===== config.mk =====
export PLATFORM = ihp-sg13g2
export DESIGN_NAME = heapsort_stream_ctrl
export DESIGN_NICKNAME = d
export VERILOG_FILES = /design/src/rtl/heapsort_stream_ctrl.sv
export SDC_FILE = /design/constraint.sdc
export NUM_CORES = 1
export LEC_CHECK = 0
export ABC_AREA = 1
export BUFFER_PORTS_ARGS = -buffer_cell sg13g2_buf_4
export CAP_MARGIN = 20
export CELL_PAD_IN_SITES_DETAIL_PLACEMENT = 1
export CELL_PAD_IN_SITES_GLOBAL_PLACEMENT = 1
export CORE_MARGIN = 20
export CORE_UTILIZATION = 36
export CTS_CLUSTER_DIAMETER = 200
export DETAILED_ROUTE_END_ITERATION = 6
export PLACE_DENSITY = 0.74
export SLEW_MARGIN = 10
export SYNTH_ARGS = -nofsm -noshare
export SYNTH_HDL_FRONTEND = slang
export SYNTH_SLANG_ARGS = --single-unit

===== constraint.sdc =====
create_clock -name system1000 -period 1.5 [get_ports system1000]
set_input_delay 0.15 -clock system1000 [delete_from_list [all_inputs] [get_ports system1000]]
set_output_delay 0.15 -clock system1000 [all_outputs]
set_load 0.01 [all_outputs]

===== src/rtl/heapsort_stream_ctrl.sv =====
// rtl/heapsort_stream_ctrl.sv - streaming job controller wrapped around an external fixed-latency sort core
// Loads up to N elements, pads the remainder with all-ones, waits LAT cycles, then drains count results.
module heapsort_stream_ctrl #(
    parameter int N   = 23,
    parameter int W   = 7,
    parameter int LAT = 4
) (
    input  logic           system1000,
    input  logic           system1000_rstn,
    input  logic [W-1:0]   in_data,
    input  logic           in_valid,
    input  logic           in_last,
    output logic           in_ready,
    output logic [N*W-1:0] core_vec_o,
    input  logic [N*W-1:0] core_vec_i,
    output logic [W-1:0]   out_data,
    output logic           out_valid,
    output logic           out_last,
    input  logic           out_ready,
    output logic           busy
);

    localparam int CW = $clog2(N + 1);
    localparam int WW = (LAT > 1) ? $clog2(LAT) : 1;

    localparam logic [1:0] S_IDLE  = 2'd0;
    localparam logic [1:0] S_LOAD  = 2'd1;
    localparam logic [1:0] S_WAIT  = 2'd2;
    localparam logic [1:0] S_DRAIN = 2'd3;

    logic [1:0]     state_q, state_d;
    logic [CW-1:0]  count_q, count_d;
    logic [CW-1:0]  rd_idx_q, rd_idx_d;
    logic [WW-1:0]  wait_q, wait_d;
    logic [N*W-1:0] slot_q, slot_d;
    logic [N*W-1:0] cap_q, cap_d;
    logic           in_ready_q, in_ready_d;

    logic [CW-1:0]  wr_idx;
    logic           in_fire;
    logic           out_fire;
    logic           end_job;
    logic           wait_done;

    // The first element of a job always lands in slot 0, regardless of a stale count.
    assign wr_idx    = (state_q == S_IDLE) ? '0 : count_q;
    assign in_fire   = in_valid && in_ready_q;
    assign end_job   = in_fire && (in_last || (wr_idx == CW'(N - 1)));
    assign wait_done = (state_q == S_WAIT) && (wait_q == WW'(LAT - 1));

    assign out_valid  = (state_q == S_DRAIN);
    assign out_fire   = out_valid && out_ready;
    assign out_data   = out_valid ? cap_q[rd_idx_q*W +: W] : '0;
    assign out_last   = out_valid && (rd_idx_q == (count_q - CW'(1)));
    assign busy       = (state_q != S_IDLE);
    assign in_ready   = in_ready_q;
    assign core_vec_o = slot_q;

    always_comb begin
        state_d  = state_q;
        count_d  = count_q;
        rd_idx_d = rd_idx_q;
        wait_d   = wait_q;
        slot_d   = slot_q;
        cap_d    = cap_q;

        // Padding is written on the same edge as the final element so WAIT sees a frozen vector.
        for (int k = 0; k < N; k++) begin
            if (in_fire && (CW'(k) == wr_idx)) begin
                slot_d[k*W +: W] = in_data;
            end else if (end_job && (CW'(k) > wr_idx)) begin
                slot_d[k*W +: W] = '1;
            end
        end

        case (state_q)
            S_IDLE: begin
                if (in_fire) begin
                    count_d = CW'(1);
                    state_d = end_job ? S_WAIT : S_LOAD;
                end
            end
            S_LOAD: begin
                if (in_fire) begin
                    count_d = count_q + CW'(1);
                    if (end_job) begin
                        state_d = S_WAIT;
                    end
                end
            end
            S_WAIT: begin
                if (wait_done) begin
                    wait_d   = '0;
                    cap_d    = core_vec_i;
                    rd_idx_d = '0;
                    state_d  = S_DRAIN;
                end else begin
                    wait_d = wait_q + WW'(1);
                end
            end
            S_DRAIN: begin
                if (out_fire) begin
                    if (out_last) begin
                        state_d  = S_IDLE;
                        count_d  = '0;
                        rd_idx_d = '0;
                    end else begin
                        rd_idx_d = rd_idx_q + CW'(1);
                    end
                end
            end
            default: state_d = S_IDLE;
        endcase

        in_ready_d = (state_d == S_IDLE) || (state_d == S_LOAD);
    end

    always_ff @(posedge system1000 or negedge system1000_rstn) begin
        if (!system1000_rstn) begin
            state_q    <= S_IDLE;
            count_q    <= '0;
            rd_idx_q   <= '0;
            wait_q     <= '0;
            slot_q     <= '0;
            cap_q      <= '0;
            in_ready_q <= 1'b0;
        end else begin
            state_q    <= state_d;
            count_q    <= count_d;
            rd_idx_q   <= rd_idx_d;
            wait_q     <= wait_d;
            slot_q     <= slot_d;
            cap_q      <= cap_d;
            in_ready_q <= in_ready_d;
        end
    end

endmodule

==> results of run 1 <==
## cells in the mapped netlist, types with 2 or more instances
cell type    n  area (um2)
xnor2_1      6        87.1
o21ai_1     36         327
buf_2       18         163
nand4_1      2        21.8
dfrbpq_1   337       16500
nand2b_1    42         381
nand2_1    119         864
inv_1      179         974
buf_1       57         414
a221oi_1     8         116
buf_4        8         116
nand2_2     10         109
inv_2        3        21.8
nand3_1     85         771
a21oi_2      5        72.6
nor3_1       9        81.6
nor2_2      21         229
a22oi_1     85         922
nor2b_1      7        63.5
and2_1       5        45.4
nor2_1     163        1180
a21oi_1    137        1240
mux2_1     139        2520
nor3_2       4        65.3
nand3b_1     8         102
## through the flow
step                      instances   util  setup slack, ns
after floorplan                1499      -            0.273
after global placement         1979  0.448           0.0429
after detailed placement       1979  0.448          -0.0115
after CTS                      2202  0.522           -0.186
after global routing           2230  0.528           -0.323
final                          2230  0.528           -0.207
## sequential cells by signal (all words and copies together), names as in the netlist
name and flops:
rd_idx_q 5, in_ready 1, core_vec_o 161, wait_q 2
state_q 2, count_q 5, cap_q 161
## path summary, 6_finish.rpt
| path | from | endpoint | slack, ns | cells after the start |
|---|---|---|---|---|
| max | rd_idx_q[0] | out_data[6] | -0.21 | 10 |
| min | core_vec_i[144] | cap_q[144] | 0.03 | 3 |
| max reg2reg | count_q[0] | core_vec_o[0] | 0.08 | 7 |
| min reg2reg | wait_q[1] | wait_q[1] | 0.28 | 2 |
| max in group asynchronous | system1000_rstn | core_vec_o[131] | 0.80 | 4 |
| min in group asynchronous | system1000_rstn | cap_q[120] | 0.07 | 1 |
## cells by family (layout without fill, tap and decap cells)
kind of cell / count (synthesis) / after routing / share of synthesized area
buffers and inverters: 268 / 999 / 0.0643
and+or+nand+nor: 477 / 477 / 0.143
xor gates and xnor gates: 7 / 7 / 0.00369
muxes: 139 / 139 / 0.0916
DFF: 337 / 337 / 0.600
AOI/OAI and AO/OA: 271 / 271 / 0.0974
## layout make-up
| cell class | count | area, um2 |
|---|---|---|
| sequential | 337 | 16500 |
| multi-input combinational | 894 | 9460 |
| clock inverter | 1 | 5.44 |
| inverter | 183 | 1030 |
| clock buffer | 58 | 2430 |
| fill | 4713 | 35500 |
| timing repair buffer | 757 | 10200 |
## critical path: cells and delay by family, from the launching register on
family / cells / cell delay (ns)
simple gates: 2 / 0.21
flops: 1 / 0.23
compound gates: 3 / 0.31
buf+inv: 5 / 0.46
## power by group through the flow
| stage | Combinational, W | Sequential [W] | Clock (W) |
|---|---|---|---|
| floorplan | 0.00483 | 0.0161 | 0 |
| global placement | 0.00772 | 0.0166 | 0 |
| detailed placement | 0.00793 | 0.0166 | 0 |
| CTS | 0.00908 | 0.0166 | 0.00790 |
| global route | 0.0104 | 0.0168 | 0.00826 |
| finish | 0.00964 | 0.0166 | 0.00789 |
## repair_timing
item | in CTS | in global routing
endpoints found under the hold margin | 152 | 2
resized for setup | 91 | 44
pin swaps | 24 | 31
hold buffers | 152 | 2
endpoints found under the setup margin | 11 | 155
setup buffers | 13 | 26
## per-layer routing
layer   wire [um]  track usage  part of all wire
Metal5         47            0           0.00054
Metal3      38900        0.173              0.45
Metal4       2800      0.00443             0.032
Metal2      44800        0.269              0.52
==> flow_summary.toml, run 1 <==
[outcome]
outcome = "complete, but fails checks"
violations = "setup timing"

[timing]
hold_viol_final = 0
rsz0062_at_grt = "yes"
setup_viol = 8
finalWorstSetupSlack_ns = -0.207
drv_fanout = 0
tns_ns = -1.25
fmax_mhz = 586
fin_worst_hold_slack_ns = 0.0314
period_minus_slack_ns = 1.71
fin_skew_ns = 0.0204
finalCritPeriodShare = 1.14
worst_slew_pin_slew_ns = 0.297
slew_headroom = 0.881
drv_slew = 0

[worst_setup_path]
path_class = "flip-flop to output pin"
worst_path_max_delay_cell = "dfrbpq_2"
crit_required_ns = 1.35
crit_fanout = 8
worst_path_largest_cell_delay_ns = 0.23
arrival_ns = 1.56
worstSetupEndpointType = "output pin"
crit_chain = "buf_8 > buf_16 > buf_16 > buf_2 > nand2_1 > o21ai_1 > a221oi_1 > nand3b_1 > a21oi_2 > buf_8"
worst_setup_path_start_kind = "flip-flop"

[finish]
fin_nets = 2398
mostFrequentLayoutCell = "buf_4"
fin_area_um2 = 39600
diodes = 0
synthToLayoutAreaGrowth_pct = 44.0
drive_gt1_frac = 0.268
layout_common_cells = "buf_4, dfrbpq_1, inv_1, buf_1, nor2_1"

[clocking]
cts_buffer_depth = 3
clk_pin_slew_ns = 0.03
cts_buffers = 52
clock_latency_ns = 0.35
clock_sinks = 337
cts_tree = "done"
cts_root_buf = "buf_8"
cts_max_level = 3

[power_and_ir_drop]
p_int_w = 0.0255
seqPwrFrac = 0.487
clkPwrFrac = 0.231
ir_drop_mv = 18.8
switching_share = 0.252
total_leakage_power_nw = 2360
powerDensity_nw_per_um2 = 862
pwr-share-comb = 0.282
total_power_w = 0.0342
power.switching_w = 0.00862

[synthesis]
ys_types = 31
ys.flop_type = "dfrbpq_1"
syn-num-nets = 1672
syn-instance-count = 1499
synth.cell_area_um2 = 27500
ys_seq_area_frac = 0.600
synth_seq_cells = 337
ys.warnings.count = 1
syn_avg_cell_area_um2 = 18.4

[routing]
drtIter0Drc = 778
post_drt_wl_per_cell_um = 38.8
dr_total_vias = 13728
dr.pass1.iters = 5
ant_nets = 0
wl_um = 86600
drc_errors = 0
viasPerCell = 6.16

[placed_design]
place_hpwl_um = 61700
place_congestion = 0.567
port_buffers = 344
dpl_cell_area_um2 = 33600

[grt]
first_global_vias = 14518
grt_usage = 0.109
grt_max_degree = 9
antenna_found_initial = 0
grt.overflow.total = 0
grt_pass1_wl_um = 123000

[die]
std_cell_rows = 72
start_util = 0.366
core_area_um2 = 75100
die_area_um2 = 100000
io_pins = 345
die_h_um = 317
fp.dieW_um = 317
nWellTaps = 0

[run]
drv_cap = 0

[min_path]
hold_class = "input pin to flip-flop"
No activity file was read; power rests on OpenSTA's default activity.
==> inputs of run 2 (changes only) <==
==> constraint.sdc (replaced) <==
create_clock -name system1000 -period 1.8 [get_ports system1000]
set_input_delay 0.18 -clock system1000 [delete_from_list [all_inputs] [get_ports system1000]]
set_output_delay 0.18 -clock system1000 [all_outputs]
set_load 0.01 [all_outputs]
==> flow_summary.toml, run 2 (synthesis results as in run 1) <==
[outcome]
outcome = "complete, no violations"

[worst_setup_path]
worstSetupEndpointType = "output pin"
reg2regPathDepth = 9
worstReg2RegStart = "state_q[0]"
worst_setup_path_start_kind = "flip-flop"
arrival_ns = 1.62
reg2reg_slack_ns = 0.16
path_class = "flip-flop to output pin"
crit_fanout = 8
crit_required_ns = 1.62
r2r-end = "core_vec_o[159]"

[die]
core_area_um2 = 75100
start_util = 0.366
io_pins = 345
nWellTaps = 0
die_area_um2 = 100000
die_h_um = 317
fp.dieW_um = 317
std_cell_rows = 72

[routing]
dr_total_vias = 12850
viasPerCell = 6.16
wl_um = 78400
drtIter0Drc = 601
ant_nets = 0
drc_errors = 0
dr.pass1.iters = 4
post_drt_wl_per_cell_um = 37.6

[timing]
fin_skew_ns = 0.0117
drv_slew = 0
fmax_mhz = 556
period_minus_slack_ns = 1.80
rsz0062_at_grt = "yes"
tns_ns = 0
hold_viol_final = 0
finalCritPeriodShare = 0.999
slew_headroom = 0.839
finalWorstSetupSlack_ns = 0.00205
worst_slew_pin_slew_ns = 0.403
setup_viol = 0
drv_fanout = 0

[finish]
layout_common_cells = "buf_4, dfrbpq_1, inv_1, nor2_1, buf_1"
synthToLayoutAreaGrowth_pct = 35.3
fin_nets = 2253
drive_gt1_frac = 0.251
diodes = 0
num-fill-cells = 4770
mostFrequentLayoutCell = "buf_4"

[grt]
first_global_vias = 13489
grt_usage = 0.0962
grt_pass1_wl_um = 109000
antenna_found_initial = 0
grt_max_degree = 9
grt.overflow.total = 0

[clocking]
clk_pin_slew_ns = 0.03
clock_latency_ns = 0.34
cts_root_buf = "buf_8"
cts_tree = "done"
cts_max_level = 3
cts_buffer_depth = 3
clock_sinks = 337
cts_buffers = 52

[power_and_ir_drop]
seqPwrFrac = 0.500
p_int_w = 0.0208
pwr-share-comb = 0.261
total_leakage_power_nw = 2490
ir_drop_mv = 11.2
power.switching_w = 0.00673
switching_share = 0.245
powerDensity_nw_per_um2 = 738
clkPwrFrac = 0.238

[placed_design]
place_ws_ns = 0.126
port_buffers = 344
place_congestion = 0.571
place_hpwl_um = 60900

[min_path]
holdPathEnd = "cap_q[10]"
min-delay-start = "core_vec_i[10]"
hold_class = "input pin to flip-flop"
hold_depth = 3

[run]
drv_cap = 0
run 2: cell types whose count changed in the layout (fill, tap and decap cells not counted), sizes merged:
cell / change
buf: -56
dlygate4sd3: -89
run 2: critical path, stage by stage (launching register included):
cell,delay (ns)
dfrbpq_2,0.22
buf_8,0.11
buf_16,0.08
buf_16,0.07
a21oi_2,0.07
o21ai_1,0.07
nand3_1,0.05
nand3_1,0.20
nand2_1,0.10
nand2_2,0.06
a21oi_2,0.13
buf_8,0.12
run 2: power groups by stage:
| stage | combinational (W) | clock [W] | sequential, W |
|---|---|---|---|
| global placement | 0.00621 | 0 | 0.0138 |
| global route | 0.00775 | 0.00684 | 0.0140 |
| finish | 0.00719 | 0.00655 | 0.0138 |
| detailed placement | 0.00636 | 0 | 0.0138 |
| CTS | 0.00658 | 0.00659 | 0.0138 |
| floorplan | 0.00403 | 0 | 0.0134 |
run 2: what timing repair did:
| item | 4_1_cts | 5_1_grt |
|---|---|---|
| hold endpoints to repair | 11 | 54 |
| pin swaps | 6 | 20 |
| gates resized for setup | 27 | 57 |
| hold buffers | 11 | 54 |
| setup buffers | 3 | 10 |
| setup endpoints to repair | 8 | 13 |
run 2: layer usage:
metal	GRT usage	wire length, um
Metal3	0.169	37800
Metal2	0.220	39500
Metal4	0	1100
Metal5	0	0
run 2: worst max path at each step:
stage,start,end,cells after the start
2_1_floorplan,rd_idx_q[0],out_data[0],8
3_3_place_gp,rd_idx_q[0],out_data[2],11
3_5_place_dp,count_q[1],count_q[2],9
4_1_cts,rd_idx_q[0],out_data[6],11
5_1_grt,rd_idx_q[0],out_data[2],11
6_report,rd_idx_q[0],out_data[2],11
run 2: layout make-up:
cell class | count | area (um2) | area share
sequential | 337 | 16500 | 0.444
clock buffer | 58 | 2430 | 0.0654
clock inverter | 1 | 5.44 | 0.000146
inverter | 183 | 1010 | 0.0272
timing repair buffer | 612 | 7920 | 0.213
multi-input combinational | 894 | 9340 | 0.251
run 2: through the flow:
stage	hold WS, ns	instances	cell area, um2	total power (W)	utilization
detailed placement	0.282	1948	33200	0.0202	0.442
CTS	0.00103	2021	36000	0.0269	0.479
finish	0.0313	2085	37200	0.0275	0.496
global route	-0.00379	2085	37200	0.0285	0.496
floorplan	0.262	1499	27500	0.0174	-
global placement	0.272	1948	33200	0.0200	0.442
==> inputs of run 3 (changes only) <==
--- a/config.mk
+++ b/config.mk
@@ -11,10 +11,10 @@
 export CELL_PAD_IN_SITES_DETAIL_PLACEMENT = 1
 export CELL_PAD_IN_SITES_GLOBAL_PLACEMENT = 1
 export CORE_MARGIN = 20
-export CORE_UTILIZATION = 36
+export CORE_UTILIZATION = 44
 export CTS_CLUSTER_DIAMETER = 200
 export DETAILED_ROUTE_END_ITERATION = 6
-export PLACE_DENSITY = 0.74
+export PLACE_DENSITY = 0.87
 export SLEW_MARGIN = 10
 export SYNTH_ARGS = -nofsm -noshare
 export SYNTH_HDL_FRONTEND = slang
==> flow_summary.toml, run 3 (synthesis results as in run 1) <==
[outcome]
outcome = "complete, no violations"

[power_and_ir_drop]
powerDensity_nw_per_um2 = 760
ir_drop_mv = 9.52
total_leakage_power_nw = 1670

[clocking]
cts_max_level = 3
cts_buffers = 52
clk_pin_slew_ns = 0.03
clock_sinks = 337
clock_latency_ns = 0.32
cts_tree = "done"
cts_buffer_depth = 3
cts_root_buf = "buf_8"

[timing]
fin_skew_ns = 0.00789
worst_slew_pin_slew_ns = 0.333
setup_viol = 0
drv_fanout = 0
rsz0062_at_grt = "yes"
fmax_mhz = 578
slew_headroom = 0.867
drv_slew = 0
finalWorstSetupSlack_ns = 0.0694
tns_ns = 0
finalCritPeriodShare = 0.961
period_minus_slack_ns = 1.73
hold_viol_final = 0
fin_worst_hold_slack_ns = 0.0421

[routing]
dr_total_vias = 12806
drtIter0Drc = 672
ant_nets = 0
viasPerCell = 6.40
wl_um = 77900
post_drt_wl_per_cell_um = 38.9
drc_errors = 0
dr.pass1.iters = 4

[die]
start_util = 0.449
die_area_um2 = 84200
fp.dieW_um = 290
die_h_um = 290
nWellTaps = 0
std_cell_rows = 65
io_pins = 345
core_area_um2 = 61300

[placed_design]
place_ws_ns = 0.126
place_congestion = 0.610
place_hpwl_um = 60700
port_buffers = 344
placed_cells = 1934

[worst_setup_path]
worst_path_max_delay_cell = "dfrbpq_2"
arrival_ns = 1.55
worst_setup_path_start_kind = "flip-flop"
crit_required_ns = 1.62
crit_chain = "buf_8 > buf_4 > buf_8 > nand2_1 > o21ai_1 > a221oi_1 > nand3b_1 > a21oi_2 > buf_8"
crit_top_cell = "buf_8"
crit_fanout = 8
path_class = "flip-flop to output pin"
worstSetupEndpointType = "output pin"
worst_path_largest_cell_delay_ns = 0.24

[finish]
instances_no_fill = 2002
diodes = 0
drive_gt1_frac = 0.260
mostFrequentLayoutCell = "buf_4"
fin_nets = 2170
fin_util = 0.588
layout_common_cells = "buf_4, dfrbpq_1, inv_1, nor2_1"
synthToLayoutAreaGrowth_pct = 31.1

[grt]
first_global_vias = 13698
grt.overflow.total = 0
grt_usage = 0.117
grt_max_degree = 9
grt_pass1_wl_um = 112000
antenna_found_initial = 0

[min_path]
hold_class = "input pin to flip-flop"

[run]
drv_cap = 0
==> run 3: final timing paths <==
check,cells after the start,end,start,slack (ns)
max in group asynchronous,5,cap_q[31],system1000_rstn,0.82
min reg2reg,2,wait_q[1],wait_q[1],0.29
min in group asynchronous,1,cap_q[151],system1000_rstn,0.06
max,9,out_data[6],rd_idx_q[0],0.07
min,3,cap_q[9],core_vec_i[9],0.04
max reg2reg,9,core_vec_o[32],count_q[2],0.15
==> run 3: layer usage <==
metal   up-vias  wire [um]  global-route usage
Metal1     6253          -                   -
Metal2     6254      38900               0.279
Metal3      299      36600               0.195
Metal4        0       2360             0.00315
Metal5        -          0                   0
==> run 3: worst max-delay path, delay by kind of cell (launching register included) <==
| kind | cells | cell delay (ns) |
|---|---|---|
| AO/OA/AOI/OAI | 3 | 0.34 |
| AND/OR/NAND/NOR | 2 | 0.22 |
| flip-flops | 1 | 0.24 |
| buffers and inverters | 4 | 0.43 |
==> run 3: power by group <==
part           switching (W)  internal [W]  total, W
Sequential           0.00110        0.0128    0.0139
Combinational        0.00346       0.00352   0.00698
Clock                0.00223       0.00430   0.00653
Total                0.00679        0.0206    0.0274
==> run 3: cell type report <==
| class | count | area (um2) |
|---|---|---|
| clock buffers | 58 | 2430 |
| clock inverters | 1 | 5.44 |
| fillers | 3765 | 25200 |
| inverters | 183 | 1020 |
| multi-input cells | 894 | 9350 |
| flip-flops and latches | 337 | 16500 |
| repair buffers | 529 | 6750 |
==> run 3: timing repair <==
| action | in CTS | in global routing |
|---|---|---|
| hold endpoints to repair | 0 | 2 |
| hold buffers | 0 | 2 |
| pin swaps | 2 | 16 |
| gates resized for setup | 33 | 64 |
| setup buffers | 0 | 9 |
| endpoints found under the setup margin | 8 | 24 |
==> run 3: per-stage QoR <==
step                      power [W]  instance area, um2
after floorplan              0.0174               27500
after global placement       0.0199               33100
after detailed placement     0.0201               33100
after CTS                    0.0269               35700
after global routing         0.0283               36100
final                        0.0274               36100
